Note: the PDK is modified. The flow below ran on ASAP7 with modified .lib files, in which the cells' delays, pin capacitances and power were randomly rescaled. The results are therefore not those of the original ASAP7. The other PDK files (.lef, .gds, wire RC) are unchanged.

## src/rtl/typing_judge.sv

```systemverilog
// Typing-game judge: turns keyboard ASCII/clear pairs into single press events,
// scores them against an LFSR-chosen target letter and enforces a per-letter time limit.
module typing_judge #(
    parameter logic [7:0] SEED     = 8'h5A,
    parameter int         TIMEOUT  = 50_000_000,
    parameter logic [7:0] MAX_MISS = 8'd10
) (
    input  logic       clk,
    input  logic       clr,
    input  logic [7:0] asc,
    input  logic       clra,
    input  logic       start,
    output logic [7:0] target,
    output logic [7:0] hit_count,
    output logic [7:0] miss_count,
    output logic [7:0] combo,
    output logic       key_valid,
    output logic       key_hit,
    output logic       playing,
    output logic       game_over
);

    typedef enum logic [1:0] {
        IDLE = 2'd0,
        PLAY = 2'd1,
        OVER = 2'd2
    } state_t;

    localparam int            TW         = $clog2(TIMEOUT);
    localparam logic [TW-1:0] TIMER_LAST = TW'(TIMEOUT - 1);

    function automatic logic [7:0] lfsr_step(input logic [7:0] v);
        return {v[6:0], v[7] ^ v[5] ^ v[4] ^ v[3]};
    endfunction

    // Fold the low five LFSR bits onto the 26 lowercase letters.
    function automatic logic [7:0] letter_of(input logic [7:0] v);
        logic [4:0] idx;
        if (v[4:0] >= 5'd26) begin
            idx = v[4:0] - 5'd26;
        end else begin
            idx = v[4:0];
        end
        return 8'h61 + {3'b000, idx};
    endfunction

    function automatic logic [7:0] sat_inc(input logic [7:0] v);
        return (v == 8'hFF) ? v : v + 8'd1;
    endfunction

    state_t        state_r, state_n;
    logic [7:0]    lfsr_r, lfsr_n;
    logic          clra_q_r;
    logic [TW-1:0] timer_r, timer_n;
    logic [7:0]    target_n, hit_n, miss_n, combo_n;
    logic          key_valid_n, key_hit_n;
    logic [7:0]    norm_s;
    logic          letter_s, press_s;

    // Lowercase the key code and qualify a fresh press of a letter key.
    always_comb begin
        if (asc >= 8'h41 && asc <= 8'h5A) begin
            norm_s = asc + 8'h20;
        end else begin
            norm_s = asc;
        end
        letter_s = (norm_s >= 8'h61) && (norm_s <= 8'h7A);
        press_s  = clra_q_r && !clra && letter_s;
    end

    // Next-state and next-output logic; start overrides any press or timeout.
    always_comb begin
        state_n     = state_r;
        lfsr_n      = lfsr_r;
        target_n    = target;
        hit_n       = hit_count;
        miss_n      = miss_count;
        combo_n     = combo;
        timer_n     = {TW{1'b0}};
        key_valid_n = 1'b0;
        key_hit_n   = 1'b0;
        if (start) begin
            state_n  = PLAY;
            target_n = letter_of(lfsr_r);
            hit_n    = 8'd0;
            miss_n   = 8'd0;
            combo_n  = 8'd0;
        end else begin
            case (state_r)
                PLAY: begin
                    if (press_s) begin
                        key_valid_n = 1'b1;
                        if (norm_s == target) begin
                            key_hit_n = 1'b1;
                            hit_n     = sat_inc(hit_count);
                            combo_n   = sat_inc(combo);
                            lfsr_n    = lfsr_step(lfsr_r);
                            target_n  = letter_of(lfsr_step(lfsr_r));
                        end else begin
                            miss_n  = sat_inc(miss_count);
                            combo_n = 8'd0;
                        end
                    end else if (timer_r == TIMER_LAST) begin
                        miss_n   = sat_inc(miss_count);
                        combo_n  = 8'd0;
                        lfsr_n   = lfsr_step(lfsr_r);
                        target_n = letter_of(lfsr_step(lfsr_r));
                    end else begin
                        timer_n = timer_r + TW'(1);
                    end
                    if (miss_n >= MAX_MISS) begin
                        state_n = OVER;
                    end else begin
                        state_n = PLAY;
                    end
                end
                IDLE, OVER: state_n = state_r;
                default:    state_n = IDLE;
            endcase
        end
    end

    // State, LFSR, timer and registered outputs.
    always_ff @(posedge clk) begin
        if (clr) begin
            state_r    <= IDLE;
            lfsr_r     <= SEED;
            clra_q_r   <= 1'b1;
            timer_r    <= {TW{1'b0}};
            target     <= 8'h00;
            hit_count  <= 8'd0;
            miss_count <= 8'd0;
            combo      <= 8'd0;
            key_valid  <= 1'b0;
            key_hit    <= 1'b0;
            playing    <= 1'b0;
            game_over  <= 1'b0;
        end else begin
            state_r    <= state_n;
            lfsr_r     <= lfsr_n;
            clra_q_r   <= clra;
            timer_r    <= timer_n;
            target     <= target_n;
            hit_count  <= hit_n;
            miss_count <= miss_n;
            combo      <= combo_n;
            key_valid  <= key_valid_n;
            key_hit    <= key_hit_n;
            playing    <= (state_n == PLAY);
            game_over  <= (state_n == OVER);
        end
    end

endmodule

```

## config.mk

```make
export PLATFORM = asap7
export DESIGN_NAME = typing_judge
export DESIGN_NICKNAME = d
export VERILOG_FILES = /design/src/rtl/typing_judge.sv
export SDC_FILE = /design/constraint.sdc
export NUM_CORES = 1
export LEC_CHECK = 0
export BC_NLDM_LIB_FILES = /design/modified/asap7sc7p5t_AO_RVT_FF_nldm_211120.lib /design/modified/asap7sc7p5t_INVBUF_RVT_FF_nldm_220122.lib /design/modified/asap7sc7p5t_OA_RVT_FF_nldm_211120.lib /design/modified/asap7sc7p5t_SIMPLE_RVT_FF_nldm_211120.lib /design/modified/asap7sc7p5t_SEQ_RVT_FF_nldm_220123.lib
export BUFFER_PORTS_ARGS = -buffer_cell BUFx2_ASAP7_75t_R
export CAP_MARGIN = 5
export CORE_ASPECT_RATIO = 2
export CORE_MARGIN = 1.2
export CORE_UTILIZATION = 59
export CORNER = BC
export DETAILED_ROUTE_END_ITERATION = 8
export GPL_TIMING_DRIVEN = 0
export PLACE_DENSITY = 0.93
export SYNTH_ARGS = -nofsm -noshare
export SYNTH_HDL_FRONTEND = slang
export SYNTH_SLANG_ARGS = --single-unit
```

## constraint.sdc

```tcl
# times in ps, capacitances in fF
create_clock -name clk -period 286 [get_ports clk]
set_clock_uncertainty 15 [all_clocks]
set_input_delay 14.3 -clock clk [delete_from_list [all_inputs] [get_ports clk]]
set_output_delay 14.3 -clock clk [all_outputs]
set_load 2 [all_outputs]
```

## asap7_excerpts/config.mk

```make
# From asap7/config.mk (excerpt)
# The design's config.mk overrides what is set with ?=.
export DONT_USE_CELLS          = *x1p*_ASAP7* *xp*_ASAP7*
export DONT_USE_CELLS          += SDF* ICG*
export PLACE_DENSITY ?= 0.60
export MIN_ROUTING_LAYER       ?= M2
export MIN_CLK_ROUTING_LAYER   ?= M4
export MAX_ROUTING_LAYER       ?= M7
```

## asap7_excerpts/tech.lef

```lef
# From asap7/lef/asap7_tech_1x_201209.lef (excerpt)
LAYER M1
  TYPE ROUTING ;
  DIRECTION VERTICAL ;
  PITCH 0.036 ;
  WIDTH 0.018 ;
END M1
LAYER M2
  TYPE ROUTING ;
  DIRECTION HORIZONTAL ;
  WIDTH 0.018 ;
  PITCH 0.045 0.036 ;
END M2
LAYER M3
  TYPE ROUTING ;
  DIRECTION VERTICAL ;
  PITCH 0.036 ;
  WIDTH 0.018 ;
END M3
LAYER M4
  TYPE ROUTING ;
  DIRECTION HORIZONTAL ;
  PITCH 0.048 ;
  WIDTH 0.024 ;
END M4
LAYER M5
  TYPE ROUTING ;
  DIRECTION VERTICAL ;
  PITCH 0.048 ;
  WIDTH 0.024 ;
END M5
LAYER M6
  TYPE ROUTING ;
  DIRECTION HORIZONTAL ;
  PITCH 0.064 ;
  WIDTH 0.032 ;
END M6
LAYER M7
  TYPE ROUTING ;
  DIRECTION VERTICAL ;
  PITCH 0.064 ;
  WIDTH 0.032 ;
  TYPE ROUTING ;
  DIRECTION VERTICAL ;
END M7
# From asap7/lef/asap7sc7p5t_28_R_1x_220121a.lef (excerpt)
SITE asap7sc7p5t
  CLASS CORE ;
  SIZE 0.054 BY 0.270 ;
END asap7sc7p5t
```

## asap7_excerpts/setRC.tcl

```tcl
# From asap7/setRC.tcl (excerpt)
# kohm/um and fF/um, for estimates until the routed wires are extracted.
set_layer_rc -layer M2 -resistance 4.62311E-02 -capacitance 1.84542E-01
set_layer_rc -layer M3 -resistance 3.63251E-02 -capacitance 1.53955E-01
set_layer_rc -layer M4 -resistance 2.03083E-02 -capacitance 1.89434E-01
set_layer_rc -layer M5 -resistance 1.93005E-02 -capacitance 1.71593E-01
set_layer_rc -layer M6 -resistance 1.18619E-02 -capacitance 1.76146E-01
set_layer_rc -layer M7 -resistance 1.25311E-02 -capacitance 1.47030E-01
set_wire_rc -signal -resistance 3.23151E-02 -capacitance 1.73323E-01
set_wire_rc -clock -resistance 5.13971E-02 -capacitance 1.44549E-01
```

## asap7_excerpts/modified/cells.lib

```liberty
/* modified .lib: these are not the original PDK's values */
/* An excerpt, not the whole library; the values are the modified ones that the flow read. It holds,
   for a selection of cell families, the type with the most total area after synthesis (run 1). Some
   cells of the worst setup path after synthesis (run 1) are included. Delay tables are given for
   some arcs of that path, cut to the rows and columns near its slews and loads. Further tables are
   examples, with their first few index points only. All files have the units and conditions of the
   first. Other cells, attributes and tables are omitted. */
/* /design/modified/asap7sc7p5t_AO_RVT_FF_nldm_211120.lib (modified) */
library (asap7sc7p5t_AO_RVT_FF_nldm_211120) {
  delay_model : table_lookup;
  capacitive_load_unit (1,ff);
  leakage_power_unit : "1pW";
  time_unit : "1ps";
  voltage_unit : "1V";
  nom_voltage : 0.77;
  lu_table_template (delay_template_7x7_x1) {
    variable_1 : input_net_transition;
    variable_2 : total_output_net_capacitance;
  }
  cell (AO21x1_ASAP7_75t_R) {
    area : 0.08748;
    leakage_power () {
      value : 34.4463;
    }
    pin (Y) {
      direction : output;
      function : "(A1 * A2) + (B)";
      max_capacitance : 46.08;
      timing () {
        related_pin : "A1";
        timing_sense : positive_unate;
        timing_type : combinational;
        cell_rise (delay_template_7x7_x1) {
          index_1 ("5, 10");
          index_2 ("0.72, 1.44, 2.88");
          values ( \
            "9.47523, 11.2232, 14.3541", \
            "10.1499, 11.9007, 15.0275" \
          );
        }
      }
    }
    pin (A1) {
      direction : input;
      capacitance : 0.601408;
    }
    pin (A2) {
      direction : input;
      capacitance : 0.615148;
    }
    pin (B) {
      direction : input;
      capacitance : 0.615429;
    }
  }
}
/* /design/modified/asap7sc7p5t_INVBUF_RVT_FF_nldm_220122.lib (modified) */
library (asap7sc7p5t_INVBUF_RVT_FF_nldm_211120) {
  lu_table_template (delay_template_7x7_x1) {
    variable_1 : input_net_transition;
    variable_2 : total_output_net_capacitance;
  }
  cell (BUFx2_ASAP7_75t_R) {
    area : 0.0729;
    leakage_power () {
      value : 63.4944;
    }
    pin (Y) {
      direction : output;
      function : "A";
      max_capacitance : 92.16;
      timing () {
        related_pin : "A";
        timing_sense : positive_unate;
        timing_type : combinational;
        cell_rise (delay_template_7x7_x1) {
          index_1 ("5, 10, 20");
          index_2 ("1.44, 2.88");
          values ( \
            "9.75308, 11.5108", \
            "10.925, 12.6782", \
            "13.0019, 14.7442" \
          );
        }
      }
    }
    pin (A) {
      direction : input;
      capacitance : 0.513567;
    }
  }
  cell (INVx1_ASAP7_75t_R) {
    area : 0.04374;
    leakage_power () {
      value : 11.4157;
    }
    pin (Y) {
      direction : output;
      function : "!A";
      max_capacitance : 46.08;
      timing () {
        related_pin : "A";
        timing_sense : negative_unate;
        timing_type : combinational;
        cell_rise (delay_template_7x7_x1) {
          index_1 ("5, 10, 20");
          index_2 ("0.72, 1.44, 2.88");
          values ( \
            "4.73622, 6.5371, 10.0635", \
            "6.08402, 8.07062, 11.5811", \
            "7.99143, 10.6302, 14.7884" \
          );
        }
      }
    }
    pin (A) {
      direction : input;
      capacitance : 0.840971;
    }
  }
}
/* /design/modified/asap7sc7p5t_OA_RVT_FF_nldm_211120.lib (modified) */
library (asap7sc7p5t_OA_RVT_FF_nldm_211120) {
  lu_table_template (delay_template_7x7_x1) {
    variable_1 : input_net_transition;
    variable_2 : total_output_net_capacitance;
  }
  cell (OA211x2_ASAP7_75t_R) {
    area : 0.11664;
    leakage_power () {
      value : 80.2051;
    }
    pin (Y) {
      direction : output;
      function : "(A1 * B * C) + (A2 * B * C)";
      max_capacitance : 92.16;
      timing () {
        related_pin : "A1";
        timing_sense : positive_unate;
        timing_type : combinational;
        cell_rise (delay_template_7x7_x1) {
          index_1 ("5, 10");
          index_2 ("1.44, 2.88");
          values ( \
            "11.2282, 12.9012", \
            "12.0516, 13.6691" \
          );
        }
      }
    }
    pin (A1) {
      direction : input;
      capacitance : 0.557401;
    }
    pin (A2) {
      direction : input;
      capacitance : 0.587532;
    }
    pin (B) {
      direction : input;
      capacitance : 0.450128;
    }
    pin (C) {
      direction : input;
      capacitance : 0.460679;
    }
  }
}
/* /design/modified/asap7sc7p5t_SIMPLE_RVT_FF_nldm_211120.lib (modified) */
library (asap7sc7p5t_SIMPLE_RVT_FF_nldm_250407) {
  lu_table_template (delay_template_7x7) {
    variable_1 : input_net_transition;
    variable_2 : total_output_net_capacitance;
  }
  power_lut_template (power_template_7x7) {
    variable_1 : input_transition_time;
    variable_2 : total_output_net_capacitance;
  }
  cell (AND2x4_ASAP7_75t_R) {
    area : 0.1458;
    pin (Y) {
      direction : output;
      function : "(A * B)";
      max_capacitance : 184.32;
      timing () {
        related_pin : "B";
        timing_sense : positive_unate;
        timing_type : combinational;
        cell_rise (delay_template_7x7) {
          index_1 ("5, 10");
          index_2 ("2.88, 5.76, 11.52");
          values ( \
            "11.8013, 13.898, 17.5232", \
            "13.0253, 15.1187, 18.7438" \
          );
        }
      }
    }
    pin (A) {
      direction : input;
      capacitance : 0.981612;
    }
    pin (B) {
      direction : input;
      capacitance : 0.945951;
    }
  }
  cell (AND3x1_ASAP7_75t_R) {
    area : 0.08748;
    cell_leakage_power : 39.3342;
    leakage_power () {
      value : 39.3342;
    }
    pin (Y) {
      direction : output;
      function : "(A * B * C)";
      max_capacitance : 46.08;
      internal_power () {
        related_pin : "C";
        rise_power (power_template_7x7) {
          index_1 ("5, 10, 20");
          index_2 ("0.72, 1.44");
          values ( \
            "0.372989, 0.383118", \
            "0.36199, 0.37201", \
            "0.351786, 0.358341" \
          );
        }
      }
    }
    pin (A) {
      direction : input;
      capacitance : 0.56839;
    }
    pin (B) {
      direction : input;
      capacitance : 0.532829;
    }
    pin (C) {
      direction : input;
      capacitance : 0.561513;
    }
  }
  cell (NAND2x1_ASAP7_75t_R) {
    area : 0.08748;
    cell_leakage_power : 41.623;
    leakage_power () {
      value : 41.623;
    }
    pin (Y) {
      direction : output;
      function : "(!A) + (!B)";
      max_capacitance : 46.08;
      timing () {
        related_pin : "A";
        timing_sense : negative_unate;
        timing_type : combinational;
        cell_rise (delay_template_7x7) {
          index_1 ("5, 10");
          index_2 ("0.72, 1.44");
          values ( \
            "6.5917, 8.29362", \
            "7.98488, 9.69697" \
          );
        }
      }
      internal_power () {
        related_pin : "B";
        rise_power (power_template_7x7) {
          index_1 ("5, 10");
          index_2 ("0.72, 1.44, 2.88");
          values ( \
            "0.341869, 0.373774, 0.402966", \
            "0.311805, 0.339486, 0.371682" \
          );
        }
      }
    }
    pin (A) {
      direction : input;
      capacitance : 0.852394;
    }
    pin (B) {
      direction : input;
      capacitance : 0.853634;
    }
  }
  cell (NOR2x1_ASAP7_75t_R) {
    area : 0.08748;
    cell_leakage_power : 21.1015;
    leakage_power () {
      value : 21.1015;
    }
    pin (Y) {
      direction : output;
      function : "(!A * !B)";
      max_capacitance : 46.08;
      timing () {
        related_pin : "A";
        timing_sense : negative_unate;
        timing_type : combinational;
        cell_rise (delay_template_7x7) {
          index_1 ("5, 10, 20");
          index_2 ("0.72, 1.44");
          values ( \
            "3.50086, 4.47556", \
            "4.12969, 5.1355", \
            "4.93982, 6.13902" \
          );
        }
      }
    }
    pin (A) {
      direction : input;
      capacitance : 1.28554;
    }
    pin (B) {
      direction : input;
      capacitance : 1.30294;
    }
  }
  cell (OR3x1_ASAP7_75t_R) {
    area : 0.08748;
    cell_leakage_power : 48.0524;
    leakage_power () {
      value : 48.0524;
    }
    pin (Y) {
      direction : output;
      function : "(A) + (B) + (C)";
      max_capacitance : 46.08;
    }
    pin (A) {
      direction : input;
      capacitance : 0.568715;
    }
    pin (B) {
      direction : input;
      capacitance : 0.533473;
    }
    pin (C) {
      direction : input;
      capacitance : 0.562253;
    }
  }
  cell (OR5x1_ASAP7_75t_R) {
    area : 0.11664;
    pin (Y) {
      direction : output;
      function : "(A) + (B) + (C) + (D) + (E)";
      max_capacitance : 46.08;
      timing () {
        related_pin : "C";
        timing_sense : positive_unate;
        timing_type : combinational;
        cell_fall (delay_template_7x7) {
          index_1 ("10, 20");
          index_2 ("1.44, 2.88, 5.76, 11.52");
          values ( \
            "24.7161, 28.4769, 34.6784, 45.4319", \
            "26.0242, 29.7832, 35.9857, 46.7433" \
          );
        }
      }
      timing () {
        related_pin : "D";
        timing_sense : positive_unate;
        timing_type : combinational;
        cell_fall (delay_template_7x7) {
          index_1 ("5, 10, 20, 40");
          index_2 ("1.44, 2.88, 5.76, 11.52");
          values ( \
            "24.9588, 28.7235, 34.9241, 45.6781", \
            "25.6415, 29.3965, 35.6041, 46.3481", \
            "26.8484, 30.6012, 36.81, 47.5595", \
            "28.9062, 32.6798, 38.8943, 49.6578" \
          );
        }
      }
    }
    pin (A) {
      direction : input;
      capacitance : 0.493586;
    }
    pin (B) {
      direction : input;
      capacitance : 0.454556;
    }
    pin (C) {
      direction : input;
      capacitance : 0.452812;
    }
    pin (D) {
      direction : input;
      capacitance : 0.453166;
    }
    pin (E) {
      direction : input;
      capacitance : 0.488635;
    }
  }
  cell (TIELOx1_ASAP7_75t_R) {
    area : 0.04374;
    cell_leakage_power : 0.88658;
    leakage_power () {
      value : 0.88658;
    }
    pin (L) {
      direction : output;
      function : "0";
    }
  }
  cell (XNOR2x2_ASAP7_75t_R) {
    area : 0.16038;
    cell_leakage_power : 58.6587;
    leakage_power () {
      value : 58.6587;
    }
    pin (Y) {
      direction : output;
      function : "(A * B) + (!A * !B)";
      max_capacitance : 92.16;
    }
    pin (A) {
      direction : input;
      capacitance : 0.898259;
    }
    pin (B) {
      direction : input;
      capacitance : 0.841902;
    }
  }
  cell (XOR2x2_ASAP7_75t_R) {
    area : 0.16038;
    pin (Y) {
      direction : output;
      function : "(A * !B) + (!A * B)";
      max_capacitance : 92.16;
      timing () {
        related_pin : "B";
        timing_sense : non_unate;
        timing_type : combinational;
        cell_rise (delay_template_7x7) {
          index_1 ("5, 10, 20");
          index_2 ("1.44, 2.88");
          values ( \
            "19.7177, 21.8908", \
            "21.0754, 23.2548", \
            "23.5324, 25.7098" \
          );
        }
      }
    }
    pin (A) {
      direction : input;
      capacitance : 0.826536;
    }
    pin (B) {
      direction : input;
      capacitance : 0.897844;
    }
  }
}
/* /design/modified/asap7sc7p5t_SEQ_RVT_FF_nldm_220123.lib (modified) */
library (asap7sc7p5t_SEQ_RVT_FF_nldm_220123) {
  lu_table_template (delay_template_7x7) {
    variable_1 : input_net_transition;
    variable_2 : total_output_net_capacitance;
  }
  power_lut_template (passive_power_template_7x1) {
    variable_1 : input_transition_time;
  }
  cell (DFFHQNx1_ASAP7_75t_R) {
    area : 0.2916;
    leakage_power () {
      value : 54.2513;
    }
    pin (QN) {
      direction : output;
      function : "IQN";
      max_capacitance : 46.08;
      timing () {
        related_pin : "CLK";
        timing_sense : non_unate;
        timing_type : rising_edge;
        cell_fall (delay_template_7x7) {
          index_1 ("5, 10");
          index_2 ("2.88, 5.76");
          values ( \
            "37.8246, 45.8872", \
            "39.2165, 47.2781" \
          );
        }
      }
    }
    pin (CLK) {
      direction : input;
      capacitance : 0.490689;
      internal_power () {
        when : "(!D * !QN)";
        fall_power (passive_power_template_7x1) {
          index_1 ("5, 10");
          values ( \
            "1.43068, 1.41913" \
          );
        }
      }
    }
    pin (D) {
      direction : input;
      capacitance : 0.584069;
    }
    ff (IQN,IQNN) {
      clocked_on : "CLK";
      next_state : "!D";
    }
  }
}
```

# results with the modified .lib
* Use of the excerpt's cells after synthesis (run 1)
Cells by type:
- DFFHQNx1 | count 69, total area 20.120 µm²
- AND3x1 | count 44, total area 3.849 µm²
- NAND2x1 | count 39, total area 3.412 µm²
- OR3x1 | count 35, total area 3.062 µm²
- INVx1 | count 55, total area 2.406 µm²
- BUFx2 | count 24, total area 1.750 µm²
- OA211x2 | count 15, total area 1.750 µm²
- AO21x1 | count 19, total area 1.662 µm²
- XNOR2x2 | count 10, total area 1.604 µm²
- OR5x1 | count 9, total area 1.050 µm²
- NOR2x1 | count 11, total area 0.962 µm²
- XOR2x2 | count 6, total area 0.962 µm²
- AND2x4 | count 1, total area 0.146 µm²
- TIELOx1 | count 1, total area 0.044 µm²
- types not in the excerpt (18) | count 111, total area 12.145 µm²
- total | count 449, total area 54.923 µm²

* Worst setup path after synthesis (run 1), arc by arc
OpenSTA, ideal clock, no wires.
Start of the path: path kind reg-to-reg, launch clock arrival 0.0 ps
Arcs:
- DFFHQNx1 | timing arc CLK to QN, edge in and out rise to fall, input slew 0.0 ps, fanout 6, output load 4.20 fF, cell delay 40.1 ps
- OR4x1 | timing arc A to Y, edge in and out fall to fall, input slew 28.1 ps, fanout 5, output load 2.98 fF, cell delay 25.8 ps
- OR5x1 | timing arc C to Y, edge in and out fall to fall, input slew 15.6 ps, fanout 5, output load 2.89 fF, cell delay 29.2 ps
- OR5x1 | timing arc D to Y, edge in and out fall to fall, input slew 16.5 ps, fanout 5, output load 2.98 fF, cell delay 30.4 ps
- OR4x1 | timing arc D to Y, edge in and out fall to fall, input slew 16.9 ps, fanout 4, output load 2.44 fF, cell delay 24.4 ps
- OR3x1 | timing arc C to Y, edge in and out fall to fall, input slew 13.6 ps, fanout 2, output load 1.44 fF, cell delay 17.4 ps
- XOR2x2 | timing arc B to Y, edge in and out fall to rise, input slew 8.9 ps, fanout 1, output load 0.94 fF, cell delay 20.0 ps
- AND2x4 | timing arc B to Y, edge in and out rise to rise, input slew 6.3 ps, fanout 1, output load 0.58 fF, cell delay 10.4 ps
At the end point: arrival time 197.9 ps, required time 257.5 ps, path slack 59.7 ps

# results with the modified .lib
==> impl_metrics.env, run 1 <==
export IMPL_slew_headroom_pct=83.7
export IMPL_cts_tree="done"
export IMPL_max_freq_ghz=4.24
export IMPL_setup_slack_ps=50.4
export IMPL_drtAntennaViolNets=0
export IMPL_reg2reg_setup_slack_ps=50
export IMPL_syn_nets=461
export IMPL_r2r_cells=7
export IMPL_m2_length_um=321
export IMPL_hold_path_startpoint="clr"
export IMPL_clockBufferDepth=2
export IMPL_numPortBuffers=46
export IMPL_syn_area_sq_um=54.9
export IMPL_p_total_mw=1.04
export IMPL_route_vias_total=4213
export IMPL_tns_ps=0
export IMPL_leakage_nw=21.3
export IMPL_dp_slack_ps=48.3
export IMPL_worstPathRequired_ps=299
export IMPL_min_period_ps=236
export IMPL_hold_violations=0
export IMPL_critPathMaxFanout=6
export IMPL_numCtsBuffers=9
export IMPL_drt_drc_violations_left=0
export IMPL_dieArea_sq_um=148
export IMPL_avgViaCountPerCell=6.81
export IMPL_core_sq_um=89.3
export IMPL_slew_viol_final=0
export IMPL_grt_pass1_wl_um=1720
export IMPL_drt_iter0_drc=59
export IMPL_grt_max_degree=14
export IMPL_cp_start_kind="register"
export IMPL_dp_hpwl_um=833
export IMPL_rr_endpoint="timer_r[25]"
export IMPL_dr_wl_m3_um=626
export IMPL_holdPathStages=5
export IMPL_hold_path_class="primary input to register"
export IMPL_yosysWarnings=1
export IMPL_whs_endpoint="target[6]"
export IMPL_cts_max_level=3
export IMPL_die_y_um=16.0
export IMPL_setup_viol=0
export IMPL_ys_types=32
export IMPL_rsz0062_at_grt="no"
export IMPL_rows=49
export IMPL_synth_largest_area_cell="DFFHQNx1"
export IMPL_worstMarginPinSlew_ps=52.1
export IMPL_grtUsageTotal_pct=8.73
export IMPL_postSynthAreaPerCell_sq_um=0.122
export IMPL_r2r_start="timer_r[0]"
export IMPL_dp_cells=593
export IMPL_worstPathArrival_ps=249
export IMPL_finalCritPeriodShare_pct=82.4
export IMPL_gr_total_overflow=0
export IMPL_multi_input_area_sq_um=30.5
export IMPL_initial_utilization_pct=61.5
export IMPL_cts_num_sinks=69
export IMPL_ios=48
export IMPL_postCtsSetupRepairBufs=0
export IMPL_areaGrowthSynthToFinish_pct=15.2
export IMPL_n_antenna_cell=0
export IMPL_cp_end_kind="register"
export IMPL_die_x_um=9.22
export IMPL_ctsRootBufferMaster="BUFx4"
export IMPL_wl_m4_um=68
export IMPL_synth_area_top_cells="DFFHQNx1 37%, AND3x1 7.0%, NAND2x1 6.2%, OR3x1 5.6%, INVx1 4.4%"
export IMPL_clkTransAtPathRegs_ps=13
export IMPL_ir_drop_v=0.00363
export IMPL_status="completed"
export IMPL_drive_above_1_share_pct=33.2
export IMPL_layout_cells_non_filler=619
export IMPL_max_cap_violations=0
export IMPL_fin_nets=528
export IMPL_wl_per_cell_um=1.72
export IMPL_routed_wl_um=1060
export IMPL_drt_pass1_iterations=4
export IMPL_critPathKind="register to register"
export IMPL_ys_ff_latch=69
export IMPL_synth_top_cell_area_share_pct=36.6
export IMPL_regArea_sq_um=20.1
export IMPL_power_density_mw_per_mm2=16400
export IMPL_ys_seq_area_share_pct=36.6
export IMPL_worstSkewPairLatency_ps=35
export IMPL_gp_congestion=0.598
export IMPL_syn_inst=449
export IMPL_synth_main_ff_cell="DFFHQNx1"
export IMPL_fillers=470
export IMPL_async_flop_share_pct=0
export IMPL_grt_pass1_vias=4050
==> report_power, final <==
part	switching, mW	internal [mW]
registers	0.00340	0.722
clock network	0.141	0.0952
logic	0.0356	0.0379
==> worst max path at each step <==
stage               start          end  cells past startpoint
6_report       timer_r[0]  timer_r[25]                      7
5_1_grt        timer_r[0]  timer_r[25]                      7
3_5_place_dp   timer_r[0]  timer_r[25]                      7
4_1_cts        timer_r[0]  timer_r[25]                      7
2_1_floorplan  timer_r[0]  timer_r[25]                      7
3_3_place_gp   timer_r[0]  timer_r[25]                      7
==> cell type report <==
cell class / instances / area share (%)
plain buffers: 25 / 2.90
clock buffers: 9 / 1.45
clock inverters: 7 / 0.806
inverters: 55 / 3.80
multi-input cells: 299 / 48.2
flip-flops and latches: 69 / 31.8
well taps: 98 / 4.52
tie cells: 1 / 0.0691
repair buffers: 56 / 6.45
==> placed cells by master, fill, tap and decap left out, types with 2 or more instances in the layout <==
cell,netlist,final
OR5x1,9,9
AO32x1,4,4
OR2x2,20,20
AND3x1,44,44
AND4x1,4,4
OAI21x1,15,15
INVx4,0,3
OA211x2,15,15
AO21x1,19,19
INVx2,0,3
OA21x2,11,11
NAND2x1,39,39
AND5x1,4,4
AOI21x1,13,13
XOR2x2,6,6
NOR2x1,11,11
BUFx2,24,80
DFFHQNx1,69,69
XNOR2x2,10,10
OR4x1,18,18
NOR3x1,2,2
AOI221x1,2,2
INVx1,55,55
OR3x1,35,35
BUFx4,0,9
AND2x2,11,11
==> through the flow <==
stage | area [sq um] | util [%] | hold WS [ps]
after global routing | 63.3 | 70.9 | 1.20
after global placement | 61.1 | 68.5 | 11.0
after CTS | 63.3 | 70.9 | 0.732
after floorplan | 54.9 | - | 1.39
after detailed placement | 61.1 | 68.5 | 11.2
final | 63.3 | 70.9 | 1.50
==> kinds of logic (layout without fill, tap and decap cells) <==
group | after synthesis | count (layout) | synth area share [%]
flip-flops | 69 | 69 | 36.6
other | 1 | 1 | 0.0796
XOR/XNOR | 16 | 16 | 4.67
AND/OR/NAND/NOR | 198 | 198 | 33.2
buffers and inverters | 80 | 152 | 7.72
AO/OA/AOI/OAI | 85 | 85 | 17.7
==> what timing repair did <==
item	CTS	global route
gates resized for setup	0	0
hold endpoints to repair	25	0
hold buffers	10	0
==> Yosys cell counts, types with 2 or more instances <==
| master | instances |
|---|---|
| DFFHQNx1 | 69 |
| XOR2x2 | 6 |
| NAND2x1 | 39 |
| OAI21x1 | 15 |
| INVx1 | 55 |
| AO21x1 | 19 |
| AND4x1 | 4 |
| AND5x1 | 4 |
| BUFx2 | 24 |
| NOR2x1 | 11 |
| OR4x1 | 18 |
| AND2x2 | 11 |
| XNOR2x2 | 10 |
| AOI21x1 | 13 |
| AOI221x1 | 2 |
| AO32x1 | 4 |
| AND3x1 | 44 |
| OA211x2 | 15 |
| OR5x1 | 9 |
| OR3x1 | 35 |
| OR2x2 | 20 |
| OA21x2 | 11 |
| NOR3x1 | 2 |
==> routing by layer <==
layer,part of all wire (%),vias to the layer above,global-route usage [%]
M7,0,-,0
M6,0,0,0
M5,4.4,0,3.51
M4,6.4,50,1.96
M3,59,238,21.9
M2,30,2240,14.1
M1,-,1685,-
==> registers in the layout, indices dropped and copies added, names as in the netlist, 6 cells and up <==
name	count
lfsr_r	8
target	6
timer_r	26
combo	8
miss_count	8
hit_count	8
==> worst max-delay path, stage by stage (launching register included) <==
cell,delay (ps)
DFFHQNx1,45
OR4x1,28
OR5x1,31
OR5x1,32
OR4x1,26
OR3x1,18
XOR2x2,21
AND2x4,11
No activity file was read; power rests on OpenSTA's default activity.
==> run 2, diff against run 1 <==
==> constraint.sdc (replaced) <==
# times in ps, capacitances in fF
create_clock -name clk -period 230 [get_ports clk]
set_clock_uncertainty 15 [all_clocks]
set_input_delay 11.5 -clock clk [delete_from_list [all_inputs] [get_ports clk]]
set_output_delay 11.5 -clock clk [all_outputs]
set_load 2 [all_outputs]
# results with the modified .lib
==> run 2 against run 1 <==
Net effect: hold slack improved by 0.25 ps; die area did not move; non-clock buffer count rose by 5; combinational power rose by 26%; fmax rose by 3.6%; register-to-register slack got worse by 48 ps; via count rose by 0.81%; critical path depth did not move.
==> impl_metrics.env, run 2 (same netlist as run 1, synthesis figures left out) <==
export IMPL_status="completed"
export IMPL_largest_reg_flops=26
export IMPL_worstPathArrival_ps=240
export IMPL_worstMarginPinSlew_ps=52.0
export IMPL_min_period_ps=227
export IMPL_layout_common_cells="81 x BUFx2, 68 x DFFHQNx1, 55 x INVx1, 43 x AND3x1, 39 x NAND2x1"
export IMPL_cts_max_level=3
export IMPL_wl_per_cell_um=1.71
export IMPL_drt_pass1_iterations=4
export IMPL_grtUsageTotal_pct=8.79
export IMPL_ios=48
export IMPL_numCtsBuffers=9
export IMPL_reg2reg_setup_slack_ps=3
export IMPL_cp_start_kind="register"
export IMPL_core_sq_um=89.3
export IMPL_rsz0062_at_grt="yes"
export IMPL_drive_above_1_share_pct=34.2
export IMPL_largest_register="timer_r"
export IMPL_drt_iter0_drc=57
export IMPL_leakage_nw=21.8
export IMPL_worstPathRequired_ps=243
export IMPL_ctsRootBufferMaster="BUFx4"
export IMPL_crit_start="timer_r[3]"
export IMPL_p_sw_mw=0.223
export IMPL_rr_endpoint="timer_r[25]"
export IMPL_critPathMaxFanout=5
export IMPL_clkPwrFrac_pct=22.7
export IMPL_hold_violations=0
export IMPL_gr_total_overflow=0
export IMPL_grt_use_m2_pct=14.1
export IMPL_max_cap_violations=0
export IMPL_fillers=466
export IMPL_worstSkewPairLatency_ps=35
export IMPL_routed_wl_um=1070
export IMPL_gp_congestion=0.598
export IMPL_drt_drc_violations_left=0
export IMPL_power_frac_comb_pct=7.2
export IMPL_critPathCapture="timer_r[25]"
export IMPL_seqPwrFrac_pct=70.1
export IMPL_fin_nets=533
export IMPL_cts_num_sinks=69
export IMPL_top_usage_layer="M3"
export IMPL_intPower_mw=1.06
export IMPL_cts_tree="done"
export IMPL_setup_slack_ps=2.60
export IMPL_max_freq_ghz=4.40
export IMPL_grt_use_m4_pct=1.96
export IMPL_die_x_um=9.22
export IMPL_clockBufferDepth=2
export IMPL_die_y_um=16.0
export IMPL_power_density_mw_per_mm2=20200
export IMPL_finalCritPeriodShare_pct=98.9
export IMPL_use_m3_pct=22.0
export IMPL_ir_drop_v=0.00449
export IMPL_dieArea_sq_um=148
export IMPL_initial_utilization_pct=61.5
export IMPL_clkTransAtPathRegs_ps=15
export IMPL_numPortBuffers=46
export IMPL_avgViaCountPerCell=6.81
export IMPL_setup_viol=0
export IMPL_slew_viol_final=0
export IMPL_final_common_cell="BUFx2"
export IMPL_rows=49
export IMPL_hold_path_class="primary input to register"
export IMPL_route_vias_total=4247
export IMPL_n_antenna_cell=0
export IMPL_drtAntennaViolNets=0
export IMPL_cp_end_kind="register"
export IMPL_power_share_switching_pct=17.3
export IMPL_dp_slack_ps=-7.67
export IMPL_areaGrowthSynthToFinish_pct=16.1
export IMPL_dp_hpwl_um=833
export IMPL_grt_max_degree=14
export IMPL_r2r_cells=7
export IMPL_grt_pass1_vias=4080
export IMPL_grt_pass1_wl_um=1730
export IMPL_r2r_start="timer_r[3]"
export IMPL_hold_slack_ps=1.75
export IMPL_critPathKind="register to register"
export IMPL_slew_headroom_pct=83.8
run 2: what timing repair did:
action / 4_1_cts / 5_1_grt
hold buffers: 11 / 0
pin swaps: 0 / 0
resized for setup: 1 / 1
gates cloned: 0 / 0
setup buffers: 3 / 1
setup endpoints to repair: 3 / 3
endpoints found under the hold margin: 28 / 0
run 2: layout make-up:
type                       count  area [sq um]  area share [%]
multi-input combinational    299          30.5            47.9
sequential                    69          20.1            31.6
timing repair buffer          61          4.51            7.07
tap                           98          2.86            4.48
inverter                      55          2.41            3.77
buffer                        25          1.84            2.88
clock buffer                   9         0.919            1.44
clock inverter                 7         0.510           0.801
tie                            1        0.0437          0.0686
run 2: metrics by stage:
stage               std cells  instance area (sq um)  util, %  total power, mW  TNS, ps
floorplan                 449                   54.9        -             1.00        0
global placement          593                   61.1     68.5             1.02    -8.24
detailed placement        593                   61.1     68.5             1.02    -15.9
CTS                       623                   63.6     71.3             1.29        0
global route              624                   63.7     71.4             1.31    -2.25
finish                    624                   63.7     71.4             1.29        0
run 2: power by group through the flow:
stage	sequential, mW	combinational (mW)	clock (mW)
after detailed placement	0.932	0.0875	0
final	0.902	0.0928	0.293
after CTS	0.903	0.0924	0.294
after global routing	0.902	0.0959	0.308
after floorplan	0.931	0.0686	0
after global placement	0.932	0.0863	0
run 2: worst min-delay path by stage:
stage | start | endpoint | slack (ps) | depth (start not counted)
finish | asc[6] | key_valid | 2 | 6
global route | asc[6] | key_valid | 2 | 6
CTS | asc[6] | key_valid | 0.2 | 6
detailed placement | clra | clra_q_r | 8 | 2
global placement | clra | clra_q_r | 8 | 2
floorplan | clra | clra_q_r | -1 | 1
run 2: metal layers:
layer,routed length [um],vias to the layer above
M7,0,-
M5,50,0
M6,0,0
M2,326,2272
M1,-,1695
M4,64,47
M3,628,233
run 2: critical path, stage by stage (launching register included):
cell and delay, ps:
DFFHQNx1 37, OR4x1 28, OR5x1 31, OR5x1 32, OR4x1 26, OR3x1 18, XOR2x2 21, AND2x4 11
==> run 3, diff against run 2 <==
--- a/config.mk
+++ b/config.mk
@@ -10,11 +10,12 @@
 export CAP_MARGIN = 5
 export CORE_ASPECT_RATIO = 2
 export CORE_MARGIN = 1.2
-export CORE_UTILIZATION = 59
+export CORE_UTILIZATION = 55
 export CORNER = BC
 export DETAILED_ROUTE_END_ITERATION = 8
 export GPL_TIMING_DRIVEN = 0
-export PLACE_DENSITY = 0.93
+export PLACE_DENSITY = 0.88
+export SETUP_SLACK_MARGIN = 40.0
 export SYNTH_ARGS = -nofsm -noshare
 export SYNTH_HDL_FRONTEND = slang
 export SYNTH_SLANG_ARGS = --single-unit
# results with the modified .lib
==> run 3 against run 2 <==
Net effect: clock power decreased by 4%; total power fell by 0.12%; worst setup slack improved by 17 ps; via count rose by 1.6%; combinational power grew 12%; non-clock buffer count up 35; largest power group unchanged.
==> impl_metrics.env, run 3 (same netlist as run 1, synthesis figures left out) <==
export IMPL_drt_iter0_drc=70
export IMPL_cts_max_level=3
export IMPL_clkTransAtPathRegs_ps=14
export IMPL_numCtsBuffers=9
export IMPL_routed_wl_um=1140
export IMPL_min_period_ps=210
export IMPL_dieArea_sq_um=156
export IMPL_avgViaCountPerCell=6.50
export IMPL_grt_max_degree=13
export IMPL_setup_viol=0
export IMPL_ir_drop_v=0.00483
export IMPL_drtAntennaViolNets=0
export IMPL_areaGrowthSynthToFinish_pct=26.6
export IMPL_seqPwrFrac_pct=70.2
export IMPL_route_vias_total=4317
export IMPL_grtUsageTotal_pct=8.85
export IMPL_numPortBuffers=46
export IMPL_power_frac_comb_pct=8.1
export IMPL_rsz0062_at_grt="yes"
export IMPL_wl_per_cell_um=1.72
export IMPL_power_density_mw_per_mm2=18500
export IMPL_ios=48
export IMPL_cpPeakStageDelay_ps=35
export IMPL_layout_common_cells="76 x BUFx2, 68 x DFFHQNx1, 55 x INVx1, 41 x AND3x1, 34 x OR3x1"
export IMPL_critPathKind="register to register"
export IMPL_status="completed"
export IMPL_rows=51
export IMPL_gr_total_overflow=0
export IMPL_power_share_switching_pct=16.9
export IMPL_cpMaxStageDelayCell="DFFHQNx1"
export IMPL_p_total_mw=1.29
export IMPL_worstSkewPairLatency_ps=34
export IMPL_drive_above_1_share_pct=41.1
export IMPL_die_y_um=16.5
export IMPL_cts_tree="done"
export IMPL_largest_reg_flops=26
export IMPL_die_x_um=9.47
export IMPL_final_common_cell="BUFx2"
export IMPL_finalCritPeriodShare_pct=91.4
export IMPL_fin_nets=569
export IMPL_clockBufferDepth=2
export IMPL_slew_headroom_pct=81.4
export IMPL_largest_register="timer_r"
export IMPL_slew_viol_final=0
export IMPL_crit_chain="BUFx3 -> OR4x1 -> OR5x1 -> OR5x1 -> OR4x1 -> OR3x1 -> XOR2x2 -> AND2x4"
export IMPL_p_sw_mw=0.217
export IMPL_grt_pass1_vias=4198
export IMPL_max_freq_ghz=4.76
export IMPL_grt_pass1_wl_um=1830
export IMPL_core_sq_um=96.7
export IMPL_cp_end_kind="register"
export IMPL_dpl_cell_area_sq_um=62.7
export IMPL_gp_congestion=0.579
export IMPL_worstPathArrival_ps=223
export IMPL_max_cap_violations=0
export IMPL_fillers=456
export IMPL_critPathMaxFanout=3
export IMPL_cts_num_sinks=69
export IMPL_worstMarginPinSlew_ps=59.4
export IMPL_tns_ps=0
export IMPL_leakage_nw=27.5
export IMPL_hold_violations=0
export IMPL_worstPathRequired_ps=243
export IMPL_dp_hpwl_um=819
export IMPL_r2r_cells=8
export IMPL_ctsRootBufferMaster="BUFx4"
export IMPL_n_antenna_cell=0
export IMPL_hold_slack_ps=2.85
export IMPL_cp_start_kind="register"
export IMPL_drt_drc_violations_left=0
export IMPL_initial_utilization_pct=56.8
export IMPL_drt_pass1_iterations=4
export IMPL_intPower_mw=1.07
export IMPL_clkPwrFrac_pct=21.8
export IMPL_hold_path_class="primary input to register"
export IMPL_fin_area_sq_um=69.5
export IMPL_holdPathStages=6
run 3: cell count changes in the layout (fill, tap and decap cells not counted), sizes merged:
cell   delta
BUF      +35
NAND2     +1
run 3: metal layers:
layer / track usage, % / part of all wire (%) / wire [um]
M3: 21.6 / 60 / 684
M2: 15.3 / 32 / 363
M4: 2.13 / 5.0 / 57
M5: 3.01 / 3.2 / 36
M6: 0 / 0 / 0
M7: 0 / 0 / 0
run 3: stage by stage:
step           util, %  instances  setup slack [ps]
4_1_cts           70.4        655              23.4
3_5_place_dp      64.9        597             -4.85
6_report          71.9        664              19.9
2_1_floorplan        -        449              4.86
3_3_place_gp      64.9        597             -4.31
5_1_grt           71.9        664              15.6
run 3: timing repair:
| item | in CTS | in global routing |
|---|---|---|
| hold buffers | 11 | 0 |
| setup endpoints to repair | 63 | 61 |
| setup buffers | 29 | 7 |
| hold endpoints to repair | 28 | 0 |
| cloned | 2 | 2 |
| gates resized for setup | 9 | 16 |
| pin swaps | 24 | 33 |
run 3: power groups by stage:
stage | clock network [mW] | registers (mW) | logic (mW)
floorplan | 0 | 0.931 | 0.0719
detailed placement | 0 | 0.932 | 0.0906
finish | 0.280 | 0.903 | 0.104
global route | 0.293 | 0.903 | 0.107
CTS | 0.280 | 0.903 | 0.0997
global placement | 0 | 0.932 | 0.0896
run 3: cell type report:
class,count,area [sq um],share of cell area [%]
multi-input combinational,300,32.3,46.4
sequential,69,20.1,29.0
timing repair buffer,96,8.21,11.8
tap,102,2.97,4.28
inverter,55,2.41,3.46
buffer,25,2.14,3.08
clock buffer,9,0.919,1.32
clock inverter,7,0.437,0.629
tie,1,0.0437,0.0629
run 3: path summary, 6_finish.rpt:
| path | start | slack [ps] | to |
|---|---|---|---|
| max | timer_r[1] | 20 | timer_r[25] |
| min | asc[6] | 3 | key_valid |
| max reg2reg | timer_r[1] | 20 | timer_r[25] |
| min reg2reg | hit_count[7] | 19 | hit_count[7] |
run 3: worst max-delay path, delay by kind of cell, from the launching register on:
family                 cells  cell delay (ps)
AND/OR/NAND/NOR            6              120
buffers and inverters      1               12
flip-flops                 1               35
XOR/XNOR                   1               20
